[src/rtl/dmem_bus_bridge_if.sv]
// Core-side 64-bit data-memory bus plus the 32-bit external SRAM bus, bundled.
// No logic of its own: the bridge owns all timing.
// Backpressure: the core waits on oStall, the bridge waits on iMemReady.
//
// Ports (as seen from the bridge, modport slave):
//   core side : iAddress, iReadEnable, iWriteEnable, iWriteData, iByteEnable in;
//               oReadData, oStall, oBusError out
//   SRAM side : oMemAddr, oMemRE, oMemWE, oMemBE, oMemWData out;
//               iMemRData, iMemReady in
// The master modport is the mirror image, used by whatever drives the core
// requests and models the SRAM.
interface dmem_bus_bridge_if #(
  parameter int MEM_AW = 32
);
  // core side
  logic [63:0]       iAddress;
  logic              iReadEnable;
  logic              iWriteEnable;
  logic [63:0]       iWriteData;
  logic [7:0]        iByteEnable;
  logic [63:0]       oReadData;
  logic              oStall;
  logic              oBusError;
  // external SRAM side
  logic [MEM_AW-1:0] oMemAddr;
  logic              oMemRE;
  logic              oMemWE;
  logic [3:0]        oMemBE;
  logic [31:0]       oMemWData;
  logic [31:0]       iMemRData;
  logic              iMemReady;

  modport slave (
    input  iAddress, iReadEnable, iWriteEnable, iWriteData, iByteEnable,
    input  iMemRData, iMemReady,
    output oReadData, oStall, oBusError,
    output oMemAddr, oMemRE, oMemWE, oMemBE, oMemWData
  );

  modport master (
    output iAddress, iReadEnable, iWriteEnable, iWriteData, iByteEnable,
    output iMemRData, iMemReady,
    input  oReadData, oStall, oBusError,
    input  oMemAddr, oMemRE, oMemWE, oMemBE, oMemWData
  );
endinterface

[src/rtl/dmem_bus_bridge.sv]
// Bridges the core's 64-bit data-memory access onto a 32-bit wait-stated SRAM, low word then high word.
// Latency: request cycle + one cycle per beat plus its wait states, then a one-cycle DONE (data valid).
// Backpressure: oStall holds the core for the whole access; each beat waits for iMemReady.
//
// Ports:
//   iCLK  - clock, rising edge
//   iRST  - asynchronous reset, active low
//   bus   - dmem_bus_bridge_if.slave (core request/response and SRAM strobes)
// Parameters:
//   MEM_AW  - external word-address width
//   TIMEOUT - wait cycles per beat before the beat is abandoned (only with the macro below)
// Optional feature: define DMEM_BRIDGE_TIMEOUT_EN to enable the per-beat wait timeout
// and the sticky oBusError flag; otherwise beats wait forever and oBusError is 0.
module dmem_bus_bridge #(
  parameter int MEM_AW = 32
`ifdef DMEM_BRIDGE_TIMEOUT_EN
  ,
  parameter int TIMEOUT = 255
`endif
) (
  input logic              iCLK,
  input logic              iRST,
  dmem_bus_bridge_if.slave bus
);

  typedef enum logic [1:0] {IDLE, LO, HI, DONE} state_t;

  // Everything the SRAM sees during one beat, registered as a unit.
  typedef struct packed {
    logic              re;
    logic              we;
    logic [3:0]        be;
    logic [31:0]       wdata;
    logic [MEM_AW-1:0] addr;
  } memBeat_t;

  state_t            state;
  logic              isWrite;
  logic [MEM_AW-2:0] pairAddr;   // address of the 64-bit word pair
  logic [63:0]       wdataReg;
  logic [7:0]        beReg;
  logic [63:0]       readData;
  memBeat_t          memOut;
  logic              request;

`ifdef DMEM_BRIDGE_TIMEOUT_EN
  localparam int CW = (TIMEOUT > 255) ? $clog2(TIMEOUT + 1) : 8;
  logic [CW-1:0]     waitCnt;
  logic              busError;
`endif

  // Byte-offset bits and address bits above the SRAM range are not used.
  logic unusedAddrBits;
  assign unusedAddrBits = ^{bus.iAddress[63:MEM_AW+2], bus.iAddress[2:0]};

  assign request = bus.iReadEnable | bus.iWriteEnable;

  // Combinational in the request cycle so the PC cannot advance before the
  // bridge has taken the access; gated by reset so a held request does not
  // stall a core that is itself being reset.
  assign bus.oStall = iRST & (((state == IDLE) & request) | (state == LO) | (state == HI));

  assign bus.oReadData = readData;
  assign bus.oMemRE    = memOut.re;
  assign bus.oMemWE    = memOut.we;
  assign bus.oMemBE    = memOut.be;
  assign bus.oMemWData = memOut.wdata;
  assign bus.oMemAddr  = memOut.addr;

`ifdef DMEM_BRIDGE_TIMEOUT_EN
  assign bus.oBusError = busError;
`else
  assign bus.oBusError = 1'b0;
`endif

  // Build the SRAM drive for one half of the 64-bit access.
  function automatic memBeat_t mkBeat(input logic wr, input logic [MEM_AW-2:0] pa,
                                      input logic hi, input logic [63:0] wd,
                                      input logic [7:0] be);
    memBeat_t b;
    b.re    = ~wr;
    b.we    = wr;
    b.be    = hi ? be[7:4] : be[3:0];
    b.wdata = hi ? wd[63:32] : wd[31:0];
    b.addr  = {pa, hi};
    return b;
  endfunction

  always_ff @(posedge iCLK or negedge iRST) begin
    if (!iRST) begin
      state    <= IDLE;
      isWrite  <= 1'b0;
      pairAddr <= '0;
      wdataReg <= '0;
      beReg    <= '0;
      readData <= '0;
      memOut   <= '0;
`ifdef DMEM_BRIDGE_TIMEOUT_EN
      waitCnt  <= '0;
      busError <= 1'b0;
`endif
    end else begin
      case (state)
        IDLE: begin
          if (request) begin
            // A write wins over a simultaneous read.
            isWrite  <= bus.iWriteEnable;
            pairAddr <= bus.iAddress[MEM_AW+1:3];
            wdataReg <= bus.iWriteData;
            beReg    <= bus.iByteEnable;
            readData <= '0;
`ifdef DMEM_BRIDGE_TIMEOUT_EN
            waitCnt  <= '0;
`endif
            if (|bus.iByteEnable[3:0]) begin
              state  <= LO;
              memOut <= mkBeat(bus.iWriteEnable, bus.iAddress[MEM_AW+1:3], 1'b0,
                               bus.iWriteData, bus.iByteEnable);
            end else if (|bus.iByteEnable[7:4]) begin
              state  <= HI;
              memOut <= mkBeat(bus.iWriteEnable, bus.iAddress[MEM_AW+1:3], 1'b1,
                               bus.iWriteData, bus.iByteEnable);
            end else begin
              // No lanes enabled: complete without touching the SRAM.
              state <= DONE;
            end
          end
        end

        LO, HI: begin
          if (bus.iMemReady) begin
            if (!isWrite) begin
              if (state == LO) readData[31:0]  <= bus.iMemRData;
              else             readData[63:32] <= bus.iMemRData;
            end
`ifdef DMEM_BRIDGE_TIMEOUT_EN
            waitCnt <= '0;
`endif
            if ((state == LO) && (|beReg[7:4])) begin
              state  <= HI;
              memOut <= mkBeat(isWrite, pairAddr, 1'b1, wdataReg, beReg);
            end else begin
              state  <= DONE;
              memOut <= '0;
            end
          end
`ifdef DMEM_BRIDGE_TIMEOUT_EN
          else if (waitCnt == CW'(TIMEOUT - 1)) begin
            // Abandon the access; data for this beat stays zero and any
            // remaining beat is skipped.
            state    <= DONE;
            memOut   <= '0;
            busError <= 1'b1;
          end else begin
            waitCnt <= waitCnt + 1'b1;
          end
`endif
        end

        // Response cycle: readData is valid here; a request still held is
        // deliberately not captured until the next IDLE cycle.
        DONE: state <= IDLE;

        default: state <= IDLE;
      endcase
    end
  end

endmodule

[src/flat_wrapper.sv]
// flat-port wrapper written by rule: the top's interface ports become plain ports
module dmem_bus_bridge_flat 
#(
  parameter int MEM_AW = 32

)
  (iCLK, iRST, bus_iAddress, bus_iReadEnable, bus_iWriteEnable, bus_iWriteData, bus_iByteEnable, bus_iMemRData, bus_iMemReady, bus_oReadData, bus_oStall, bus_oBusError, bus_oMemAddr, bus_oMemRE, bus_oMemWE, bus_oMemBE, bus_oMemWData);
  dmem_bus_bridge_if #(.MEM_AW(MEM_AW)) bus_i ();
  input logic iCLK;
  input logic iRST;
  input wire logic [$bits(bus_i.iAddress)-1:0] bus_iAddress;
  input wire logic [$bits(bus_i.iReadEnable)-1:0] bus_iReadEnable;
  input wire logic [$bits(bus_i.iWriteEnable)-1:0] bus_iWriteEnable;
  input wire logic [$bits(bus_i.iWriteData)-1:0] bus_iWriteData;
  input wire logic [$bits(bus_i.iByteEnable)-1:0] bus_iByteEnable;
  input wire logic [$bits(bus_i.iMemRData)-1:0] bus_iMemRData;
  input wire logic [$bits(bus_i.iMemReady)-1:0] bus_iMemReady;
  output wire logic [$bits(bus_i.oReadData)-1:0] bus_oReadData;
  output wire logic [$bits(bus_i.oStall)-1:0] bus_oStall;
  output wire logic [$bits(bus_i.oBusError)-1:0] bus_oBusError;
  output wire logic [$bits(bus_i.oMemAddr)-1:0] bus_oMemAddr;
  output wire logic [$bits(bus_i.oMemRE)-1:0] bus_oMemRE;
  output wire logic [$bits(bus_i.oMemWE)-1:0] bus_oMemWE;
  output wire logic [$bits(bus_i.oMemBE)-1:0] bus_oMemBE;
  output wire logic [$bits(bus_i.oMemWData)-1:0] bus_oMemWData;
  assign bus_i.iAddress = bus_iAddress;
  assign bus_i.iReadEnable = bus_iReadEnable;
  assign bus_i.iWriteEnable = bus_iWriteEnable;
  assign bus_i.iWriteData = bus_iWriteData;
  assign bus_i.iByteEnable = bus_iByteEnable;
  assign bus_i.iMemRData = bus_iMemRData;
  assign bus_i.iMemReady = bus_iMemReady;
  assign bus_oReadData = bus_i.oReadData;
  assign bus_oStall = bus_i.oStall;
  assign bus_oBusError = bus_i.oBusError;
  assign bus_oMemAddr = bus_i.oMemAddr;
  assign bus_oMemRE = bus_i.oMemRE;
  assign bus_oMemWE = bus_i.oMemWE;
  assign bus_oMemBE = bus_i.oMemBE;
  assign bus_oMemWData = bus_i.oMemWData;
  dmem_bus_bridge #(.MEM_AW(MEM_AW)) u_core (.iCLK(iCLK), .iRST(iRST), .bus(bus_i));
endmodule
[config.mk]
export PLATFORM = ihp-sg13g2
export DESIGN_NAME = dmem_bus_bridge_flat
export DESIGN_NICKNAME = d
export VERILOG_FILES = /design/src/rtl/dmem_bus_bridge_if.sv /design/src/rtl/dmem_bus_bridge.sv /design/src/flat_wrapper.sv
export SDC_FILE = /design/constraint.sdc
export NUM_CORES = 1
export LEC_CHECK = 0
export BUFFER_PORTS_ARGS = -buffer_cell sg13g2_buf_2
export CAP_MARGIN = 40
export CORE_ASPECT_RATIO = 0.7
export CORE_MARGIN = 25
export CORE_UTILIZATION = 35
export CTS_BUF_LIST = sg13g2_buf_4
export CTS_CLUSTER_DIAMETER = 30
export DETAILED_ROUTE_END_ITERATION = 6
export PLACE_DENSITY = 0.64
export SLEW_MARGIN = 30
export SYNTH_ARGS = -nofsm -noshare
export SYNTH_HDL_FRONTEND = slang
export SYNTH_SLANG_ARGS = --single-unit
export TNS_END_PERCENT = 50
[constraint.sdc]
create_clock -name iCLK -period 1.1 [get_ports iCLK]
set_input_delay 0 -clock iCLK [delete_from_list [all_inputs] [get_ports iCLK]]
set_output_delay 0 -clock iCLK [all_outputs]
set_load 0.05 [all_outputs]
==> run_results.csv, run 1 <==
group,metric,value,unit
pwr,power.share.switching,0.333,
detailed_routing,route.antenna.remaining_nets,0,
critical_path,path_buf_inv,3,
critical_path,crit_path_start_kind,"flop",
global_routing,track_usage,0.0822,
synthesis,synthesized_instance_count,712,
sta,hold_viol_final,0,
critical_path,worst-endpoint-arrival,1.38,ns
critical_path,critical_path.reg2reg.startpoint,"u_core.state[0]",
synthesis,ys_seq_area_frac,0.613,
global_routing,first_global_vias,8788,
die,floorplan.io_pins,309,
sta,post-route-period-util,1.02,
clocking,cts_num_sinks,204,
die,fp.dieArea,71100,um2
synthesis,post_synth_num_cell_types,26,
cells_and_area,finish.net_count,1500,
detailed_routing,vias,7877,
worst_hold_path,hold_path_startpoint,"bus_iWriteData[39]",
critical_path,critPathCaptureType,"flop",
sta,slew_viol_final,0,
global_routing,grt_pass1_wl,67.2,mm
die,start_util,0.357,
die,dieWidth,308,um
placed_design,finalWeightedCongestion,0.576,
clocking,cts_tree,"done",
cells_and_area,layoutNonFillerInstCount,1361,
critical_path,worst_path_max_delay_cell,"dfrbpq_2",
cells_and_area,final_cell_mix,"306 x buf_2, 201 x dfrbpq_1, 171 x mux2_1, 140 x dlygate4sd3_1, 80 x buf_1",
pwr,net_sw_power,0.0132,W
placed_design,buffer_ports.inserted,274,
sta,final_worst_setup_slack,-0.0243,ns
pwr,leakagePower,1540,nW
placed_design,post-dp-hpwl,33.9,mm
sta,setup_repair_after_global_routing_missed_its_margin,"true",
sta,timing.fmax,889,MHz
flow_run,cap_viol_max_count,0,
synthesis,netlist_area,16300,um2
cells_and_area,antenna_cells,0,
synthesis,synthesis.area_per_instance,22.9,um2
critical_path,critical_path.startpoint,"u_core.state[0]",
clocking,clk_transition_reported_paths,0.05,ns
die,placement_rows,47,
critical_path,timing.critical_path.cells,"buf_2 -> nor2b_2 -> and2_2 -> buf_2 -> buf_8 -> a22oi_1 -> a21oi_2",
critical_path,crit_path_frequent_cell,"buf_2",
pwr,seqPwrFrac,0.413,
pwr,power.combinational.fraction,0.479,
clocking,cts-buffers-inserted,57,
die,std_cell_core_area,45700,um2
synthesis,register_bit_count_reported_by_yosys,204,
sta,fin_setup_tns,-0.0674,ns
cells_and_area,layout-drive-gt1-share,0.395,
cells_and_area,nFillCells,2291,
critical_path,cp.required,1.35,ns
synthesis,ys_top_cells_by_area,"dfrbpq_1 61%, mux2_1 19%, a22oi_1 4.4%",
clocking,clk-insertion-delay-late,0.38,ns
pwr,clock_power_share,0.109,
die,number_of_tap_instances,0,
sta,finalWorstPathRequiredPeriod,1.12,ns
detailed_routing,starting_drt_drc_count,348,
detailed_routing,route.final.wire_length,46.0,mm
worst_hold_path,hold_class,"in -> reg",
pwr,internal-power,0.0266,W
detailed_routing,drt-pass1-iter-count,4,
clocking,cts_max_path_buffers,3,
clocking,clock_tree.root_cell,"buf_4",
sta,final.setup_skew,0.0181,ns
global_routing,grt_antenna_before_repair,0,
placed_design,dp_worst_setup_slack,-0.358,ns
synthesis,mappedNetlistNets,885,
global_routing,largest_net_degree_at_the_start_of_global_routing,9,
global_routing,grt_most_used_layer,"Metal2",
placed_design,placedCellCount,1107,
cells_and_area,most_frequent_standard_cell_in_the_layout_excluding_fill_and_tap_cells,"buf_2",
detailed_routing,wire_per_inst,33.8,um
synthesis,post-synth-top-area-fraction,0.613,
critical_path,crit_path_max_incr_delay,0.22,ns
sta,worstMarginPinSlew,0.254,ns
synthesis,synth.largest_area_cell,"dfrbpq_1",
die,floorplan.die.height,231,um
critical_path,critPathTopFamily,"buffers and inverters",
global_routing,gr-usage-metal3,0.139,
global_routing,grt_util_metal2,0.193,
cells_and_area,fin_util,0.556,
status,violations_in_the_final_reports,"setup timing",
pwr,irDropWorstVdd,41400,uV
pwr,power_density,1570,nW/um2
sta,setup_viol_count_final,9,
cells_and_area,area_overhead_vs_synth,55.7,%
detailed_routing,vias_per_cell,5.79,
critical_path,critPathMaxFanout,8,
synthesis,yosys_warnings,1,
status,status,"finished, violations left",
critical_path,setup.worst_path.class,"reg -> reg",
clocking,ctsHtreeMaxLevel,3,
detailed_routing,route.detailed.drc,0,
sta,slew-limit-headroom,0.899,
global_routing,globalRoutemetal4Util,0.000950,
global_routing,global_route.overflow_total,0,
sta,fanout_violations,0,
-- worst register-to-register path, stage delays in order (launching register included) --
cell,delay (ns)
dfrbpq_2,0.22
buf_2,0.10
nor2b_2,0.11
and2_2,0.14
buf_2,0.15
buf_8,0.12
a22oi_1,0.08
a21oi_2,0.08
-- through the flow --
stage / cell area (um2) / power [W] / hold WS [ns]
finish: 25400 / 0.0398 / 0.176
global route: 25400 / 0.0417 / 0.119
CTS: 24400 / 0.0381 / 0.0120
detailed placement: 20800 / 0.0331 / 0.202
global placement: 20800 / 0.0329 / 0.201
floorplan: 16300 / 0.0261 / 0.0956
-- cell type report --
type / count / area [um2] / share of cell area
clock buffers: 57 / 827 / 0.0326
clock inverters: 36 / 308 / 0.0121
inverters: 3 / 16.3 / 0.000643
multi-input cells: 441 / 5990 / 0.236
flip-flops and latches: 204 / 10000 / 0.394
tie cells: 1 / 7.26 / 0.000286
repair buffers: 619 / 8250 / 0.325
-- kinds of logic (layout without fill, tap and decap cells) --
family          after synthesis  after routing  share of synthesized area
flops                       204            204                      0.613
mux                         171            171                      0.190
compound gates              145            145                     0.0886
simple gates                123            123                     0.0684
buf+inv                      66            715                     0.0380
xor+xnor                      2              2                    0.00178
other cells                   1              1                   0.000445
-- flip-flops by register name (all words and copies together), names as in the netlist --
| name | flops |
|---|---|
| u_core.bus.oReadData | 64 |
| u_core.bus.oMemAddr | 32 |
| u_core.bus.oMemWData | 32 |
| u_core.wdataReg | 32 |
| u_core.pairAddr | 31 |
| u_core.beReg | 4 |
| u_core.bus.oMemBE | 4 |
| u_core.state | 2 |
| u_core.bus.oMemRE | 1 |
| u_core.bus.oMemWE | 1 |
| u_core.isWrite | 1 |
-- cell usage after synthesis (all sizes together) --
library cell    n
dfrbpq        204
mux2          171
a21oi          70
a22oi          66
nor3           64
buf            63
and2           34
nand2          11
o21ai           6
nor2            4
inv             3
nand2b          3
a21o            2
nor4            2
or2             2
a221oi          1
nand3b          1
nor2b           1
or4             1
tielo           1
xnor2           1
xor2            1
-- power by group through the flow --
stage                     clock (W)  combinational, W  sequential [W]
final                       0.00434            0.0191          0.0164
after global routing        0.00471            0.0202          0.0167
after CTS                   0.00432            0.0174          0.0164
after detailed placement          0            0.0167          0.0165
after global placement            0            0.0165          0.0164
after floorplan                   0           0.00643          0.0197
-- final timing paths --
path / slack, ns / cells past startpoint / end
max: -0.02 / 7 / u_core.bus.oMemAddr[21]
min: 0.18 / 3 / u_core.wdataReg[39]
max reg2reg: -0.02 / 7 / u_core.bus.oMemAddr[21]
min reg2reg: 0.32 / 1 / u_core.bus.oReadData[57]
max in group asynchronous: 0.35 / 5 / u_core.bus.oReadData[15]
min in group asynchronous: 0.26 / 2 / u_core.wdataReg[39]
-- routing by layer --
layer / routed length (um) / up-vias
Metal5: 0 / -
Metal2: 24700 / 3769
Metal1: - / 4033
Metal4: 448 / 0
Metal3: 20900 / 75
-- repair_timing --
| action | 4_1_cts | 5_1_grt |
|---|---|---|
| hold endpoints to repair | 207 | 1 |
| endpoints found under the setup margin | 94 | 140 |
| setup buffers | 10 | 16 |
| hold buffers | 139 | 1 |
| resized for setup | 26 | 96 |
| pin swaps | 8 | 15 |
Note: power is estimated with default switching activity, not from simulation.
==> run 2, diff against run 1 <==
--- a/config.mk
+++ b/config.mk
@@ -5,6 +5,7 @@
 export SDC_FILE = /design/constraint.sdc
 export NUM_CORES = 1
 export LEC_CHECK = 0
+export ABC_CLOCK_PERIOD_IN_PS = 1100
 export BUFFER_PORTS_ARGS = -buffer_cell sg13g2_buf_2
 export CAP_MARGIN = 40
 export CORE_ASPECT_RATIO = 0.7
==> constraint.sdc (replaced) <==
create_clock -name iCLK -period 1.1 [get_ports iCLK]
set_input_delay 0.165 -clock iCLK [delete_from_list [all_inputs] [get_ports iCLK]]
set_output_delay 0.165 -clock iCLK [all_outputs]
set_load 0.05 [all_outputs]
==> run_results.csv, run 2 (synthesis results as in run 1) <==
group,metric,value,unit
cells_and_area,stdcell_area,25000,um2
detailed_routing,route.detailed.drc,0,
clocking,clock_tree.root_cell,"buf_4",
critical_path,r2r_setup_slack,-0.11,ns
clocking,ctsHtreeMaxLevel,3,
die,dieWidth,308,um
placed_design,finalWeightedCongestion,0.575,
placed_design,post-dp-hpwl,34.3,mm
sta,slew-limit-headroom,0.916,
clocking,cts_tree,"done",
cells_and_area,nFillCells,2362,
cells_and_area,largest_register_ffs,64,
critical_path,cp.required,1.36,ns
critical_path,critical_path.reg2reg.startpoint,"u_core.state[0]",
placed_design,buffer_ports.inserted,274,
global_routing,global_route.overflow_total,0,
global_routing,grt_pass1_wl,64.9,mm
flow_run,cap_viol_max_count,0,
cells_and_area,finish.net_count,1446,
cells_and_area,most_frequent_standard_cell_in_the_layout_excluding_fill_and_tap_cells,"buf_2",
sta,final.setup_skew,0.0249,ns
die,number_of_tap_instances,0,
sta,slew_viol_final,0,
detailed_routing,wirelength_metal2,24.5,mm
pwr,power_density,1650,nW/um2
die,start_util,0.357,
clocking,cts-buffers-inserted,62,
die,floorplan.io_pins,309,
detailed_routing,route.antenna.remaining_nets,0,
pwr,power,0.0411,W
clocking,cts_num_sinks,204,
global_routing,largest_net_degree_at_the_start_of_global_routing,9,
sta,setup_viol_count_final,67,
critical_path,critPathMaxFanout,5,
cells_and_area,layout-drive-gt1-share,0.449,
clocking,clk-insertion-delay-late,0.40,ns
die,fp.dieArea,71100,um2
pwr,leakagePower,1550,nW
detailed_routing,route.final.wire_length,45.7,mm
detailed_routing,metal4_length,580,um
placed_design,placed_area,20600,um2
detailed_routing,vias_per_cell,5.78,
sta,timing.fmax,828,MHz
placed_design,placedCellCount,1103,
sta,finalWorstPathRequiredPeriod,1.21,ns
worst_hold_path,hold_depth,3,
cells_and_area,area_overhead_vs_synth,53.1,%
critical_path,critPathCaptureType,"flop",
detailed_routing,wire_per_inst,34.8,um
critical_path,critical_path.startpoint,"u_core.state[0]",
sta,worst_hold_slack,0.0477,ns
sta,post-route-period-util,1.10,
global_routing,track_usage,0.0797,
sta,setup_repair_after_global_routing_missed_its_margin,"true",
status,status,"finished, violations left",
global_routing,first_global_vias,8349,
detailed_routing,drt-pass1-iter-count,4,
sta,fin_setup_tns,-2.40,ns
cells_and_area,final_cell_mix,"322 x buf_2, 202 x dfrbpq_1, 171 x mux2_1, 83 x dlygate4sd3_1, 82 x buf_4",
critical_path,worst-endpoint-arrival,1.47,ns
cells_and_area,multi_input_comb_area,6070,um2
sta,worstMarginPinSlew,0.211,ns
die,std_cell_core_area,45700,um2
sta,hold_viol_final,0,
cells_and_area,seq_area,10000,um2
cells_and_area,layoutNonFillerInstCount,1313,
detailed_routing,metal3_length,20.6,mm
detailed_routing,vias,7584,
clocking,cts_max_path_buffers,3,
status,violations_in_the_final_reports,"setup timing",
worst_hold_path,hold_class,"in -> reg",
sta,final_worst_setup_slack,-0.107,ns
die,placement_rows,47,
detailed_routing,starting_drt_drc_count,351,
detailed_routing,top_layer_used,"Metal4",
die,floorplan.die.height,231,um
pwr,irDropWorstVdd,31900,uV
cells_and_area,antenna_cells,0,
global_routing,grt_antenna_before_repair,0,
critical_path,timing.reg2reg.worst_path_depth,9,
worst_hold_path,hold_path_startpoint,"bus_iMemRData[26]",
critical_path,crit_path_start_kind,"flop",
clocking,clk_transition_reported_paths,0.05,ns
critical_path,setup.worst_path.class,"reg -> reg",
sta,fanout_violations,0,
run 2: path summary, 6_finish.rpt:
kind                                            end
min reg2reg                u_core.bus.oReadData[30]
min                        u_core.bus.oReadData[26]
min in group asynchronous         u_core.bus.oMemWE
max reg2reg                 u_core.bus.oMemAddr[22]
max in group asynchronous  u_core.bus.oReadData[11]
max                         u_core.bus.oMemAddr[22]
run 2: stage by stage:
step	utilization	worst slack, ns
after floorplan	-	0.00143
after global placement	0.451	-0.173
after detailed placement	0.451	-0.199
after CTS	0.508	-0.117
after global routing	0.547	-0.194
final	0.547	-0.107
run 2: what timing repair did:
action	4_1_cts	5_1_grt
gates resized for setup	41	148
setup endpoints to repair	160	174
gates cloned	0	0
hold endpoints to repair	85	30
pin swaps	26	26
setup buffers	7	19
hold buffers	64	19
run 2: metal layers:
metal / track usage / vias up
Metal5: 0 / -
Metal4: 0.000416 / 0
Metal2: 0.186 / 3545
Metal1: - / 3936
Metal3: 0.136 / 103
run 2: cell type report:
type                       count  share of cell area
multi-input combinational    441               0.243
sequential                   204               0.400
clock inverter                39              0.0131
tie                            1            0.000291
clock buffer                  65              0.0378
timing repair buffer         560               0.305
inverter                       3            0.000654
run 2: worst max-delay path, cell delays in order, from the launching register on:
cell and delay, ns:
dfrbpq_2 0.20, buf_1 0.07, or2_1 0.11, a221oi_1 0.13
buf_4 0.20, buf_8 0.10, buf_16 0.07, buf_1 0.08
nor3_1 0.04, a21oi_1 0.09
run 2: report_power, final:
group	internal (W)	switching, W
clock network	0.00239	0.00227
registers	0.0151	0.00130
logic	0.0100	0.00997
==> run 3, diff against run 2 <==
--- a/config.mk
+++ b/config.mk
@@ -6,7 +6,6 @@
 export NUM_CORES = 1
 export LEC_CHECK = 0
 export ABC_CLOCK_PERIOD_IN_PS = 1100
-export BUFFER_PORTS_ARGS = -buffer_cell sg13g2_buf_2
 export CAP_MARGIN = 40
 export CORE_ASPECT_RATIO = 0.7
 export CORE_MARGIN = 25
@@ -14,7 +13,8 @@
 export CTS_BUF_LIST = sg13g2_buf_4
 export CTS_CLUSTER_DIAMETER = 30
 export DETAILED_ROUTE_END_ITERATION = 6
-export PLACE_DENSITY = 0.64
+export DONT_BUFFER_PORTS = 1
+export PLACE_DENSITY = 0.57
 export SLEW_MARGIN = 30
 export SYNTH_ARGS = -nofsm -noshare
 export SYNTH_HDL_FRONTEND = slang
==> run_results.csv, run 3 (synthesis results as in run 1) <==
group,metric,value,unit
detailed_routing,route.final.wire_length,43.4,mm
pwr,seqPwrFrac,0.518,
pwr,power.share.switching,0.333,
global_routing,largest_net_degree_at_the_start_of_global_routing,206,
clocking,clk_transition_reported_paths,0.05,ns
sta,fanout_violations,0,
global_routing,grt_pass1_wl,61.0,mm
cells_and_area,largest_register_ffs,64,
placed_design,finalWeightedCongestion,0.560,
sta,final.setup_skew,0.0120,ns
cells_and_area,antenna_cells,0,
sta,timing.fmax,848,MHz
cells_and_area,layout-drive-gt1-share,0.245,
cells_and_area,nFillCells,2427,
critical_path,cp.required,1.37,ns
detailed_routing,starting_drt_drc_count,400,
global_routing,gr-usage-metal3,0.125,
flow_run,cap_viol_max_count,0,
pwr,power.combinational.fraction,0.360,
critical_path,crit_path_start_kind,"flop",
status,status,"finished, violations left",
sta,hold_viol_final,140,
detailed_routing,route.detailed.drc,0,
pwr,leakagePower,1680,nW
die,start_util,0.357,
pwr,internal-power,0.0259,W
sta,slew_viol_final,0,
die,std_cell_core_area,45700,um2
sta,setup_viol_count_final,115,
clocking,clk-insertion-delay-late,0.39,ns
clocking,clock_tree.root_cell,"buf_4",
die,placement_rows,47,
placed_design,buffer_ports.inserted,0,
detailed_routing,wire_per_inst,41.3,um
critical_path,critPathTopFamily,"buffers and inverters",
sta,post-route-period-util,1.07,
critical_path,crit_path_max_incr_delay,0.21,ns
sta,finalWorstPathRequiredPeriod,1.18,ns
cells_and_area,finish.net_count,1180,
critical_path,timing.critical_path.cells,"buf_2 -> xor2_1 -> and2_2 -> buf_8 -> buf_8 -> buf_8 -> buf_2 -> nor3_1 -> a21oi_1",
pwr,clock_power_share,0.121,
detailed_routing,route.antenna.remaining_nets,0,
global_routing,globalRoutemetal4Util,0.000653,
cells_and_area,area_overhead_vs_synth,37.8,%
critical_path,worst-endpoint-arrival,1.45,ns
critical_path,critPathMaxFanout,8,
clocking,cts_num_sinks,204,
critical_path,critPathCaptureType,"flop",
status,violations_in_the_final_reports,"hold timing, setup timing",
sta,setup_repair_after_global_routing_missed_its_margin,"true",
sta,slew-limit-headroom,0.884,
cells_and_area,most_frequent_standard_cell_in_the_layout_excluding_fill_and_tap_cells,"dfrbpq_1",
die,floorplan.die.height,231,um
sta,fin_setup_tns,-2.84,ns
clocking,ctsHtreeMaxLevel,3,
clocking,cts_max_path_buffers,3,
cells_and_area,final_cell_mix,"201 x dfrbpq_1, 171 x mux2_1, 131 x dlygate4sd3_1, 79 x buf_4, 66 x a22oi_1",
sta,worst_hold_slack,-0.0819,ns
clocking,cts_tree,"done",
global_routing,first_global_vias,7412,
detailed_routing,vias_per_cell,6.58,
global_routing,track_usage,0.0762,
clocking,cts-buffers-inserted,60,
pwr,power,0.0387,W
sta,final_worst_setup_slack,-0.0798,ns
die,dieWidth,308,um
critical_path,setup.worst_path.class,"reg -> reg",
placed_design,post-dp-hpwl,31.4,mm
sta,worstMarginPinSlew,0.291,ns
critical_path,crit_path_frequent_cell,"buf_8",
detailed_routing,drt-pass1-iter-count,5,
pwr,net_sw_power,0.0129,W
global_routing,grt_most_used_layer,"Metal2",
critical_path,worst_path_max_delay_cell,"dfrbpq_2",
detailed_routing,vias,6919,
die,number_of_tap_instances,0,
pwr,irDropWorstVdd,17800,uV
global_routing,grt_antenna_before_repair,0,
die,floorplan.io_pins,309,
critical_path,path_buf_inv,5,
pwr,power_density,1720,nW/um2
die,fp.dieArea,71100,um2
global_routing,grt_util_metal2,0.185,
worst_hold_path,hold_class,"in -> async",
global_routing,global_route.overflow_total,0,
[run 3: metal layers]
metal	up-vias	routed length [um]
Metal1	3418	-
Metal2	3371	23700
Metal3	130	18900
Metal4	0	810
Metal5	-	0
[run 3: power by group through the flow]
stage               registers [W]  clock network, W  logic (W)
floorplan                  0.0197                 0    0.00643
global placement           0.0201                 0     0.0106
detailed placement         0.0202                 0     0.0109
CTS                        0.0201           0.00471     0.0130
global route               0.0204           0.00509     0.0149
finish                     0.0201           0.00470     0.0140
[run 3: per-stage QoR]
step	instance area, um2	std cells	setup slack (ns)	hold WS [ns]	utilization
after detailed placement	17700	786	-0.309	0.275	0.387
after CTS	21600	1021	-0.0934	0.00135	0.472
after floorplan	16300	712	0.00143	0.261	-
final	22500	1051	-0.0798	-0.0819	0.492
after global routing	22500	1051	-0.158	0.0000580	0.492
after global placement	17700	784	-0.169	0.270	0.386
[run 3: final timing paths]
kind / startpoint / end / slack, ns / depth (start not counted)
setup / recovery: u_core.state[0] / u_core.bus.oMemAddr[30] / -0.08 / 9
hold / removal: iRST / u_core.bus.oMemAddr[14] / -0.08 / 0
setup reg to reg: u_core.state[0] / u_core.bus.oMemAddr[30] / -0.08 / 9
hold reg to reg: u_core.pairAddr[8] / u_core.pairAddr[8] / 0.32 / 1
max in group asynchronous: iRST / u_core.bus.oMemWData[22] / 1.06 / 0
min in group iCLK: bus_iByteEnable[7] / u_core.bus.oMemBE[3] / 0.04 / 3
[run 3: what timing repair did]
action                     4_1_cts  5_1_grt
pin swaps                       58       18
setup endpoints to repair      199      155
gates resized for setup         82       59
setup buffers                   23        5
hold buffers                   106       25
hold endpoints to repair       173       14
[run 3: cell type report]
cell class,instances,area [um2],share of cell area
Tie cell,1,7.26,0.000323
Timing Repair Buffer,296,5280,0.235
Clock inverter,41,347,0.0154
Inverter,3,16.3,0.000727
Sequential cell,204,10000,0.445
Clock buffer,65,943,0.0420
Multi-Input combinational cell,441,5880,0.262
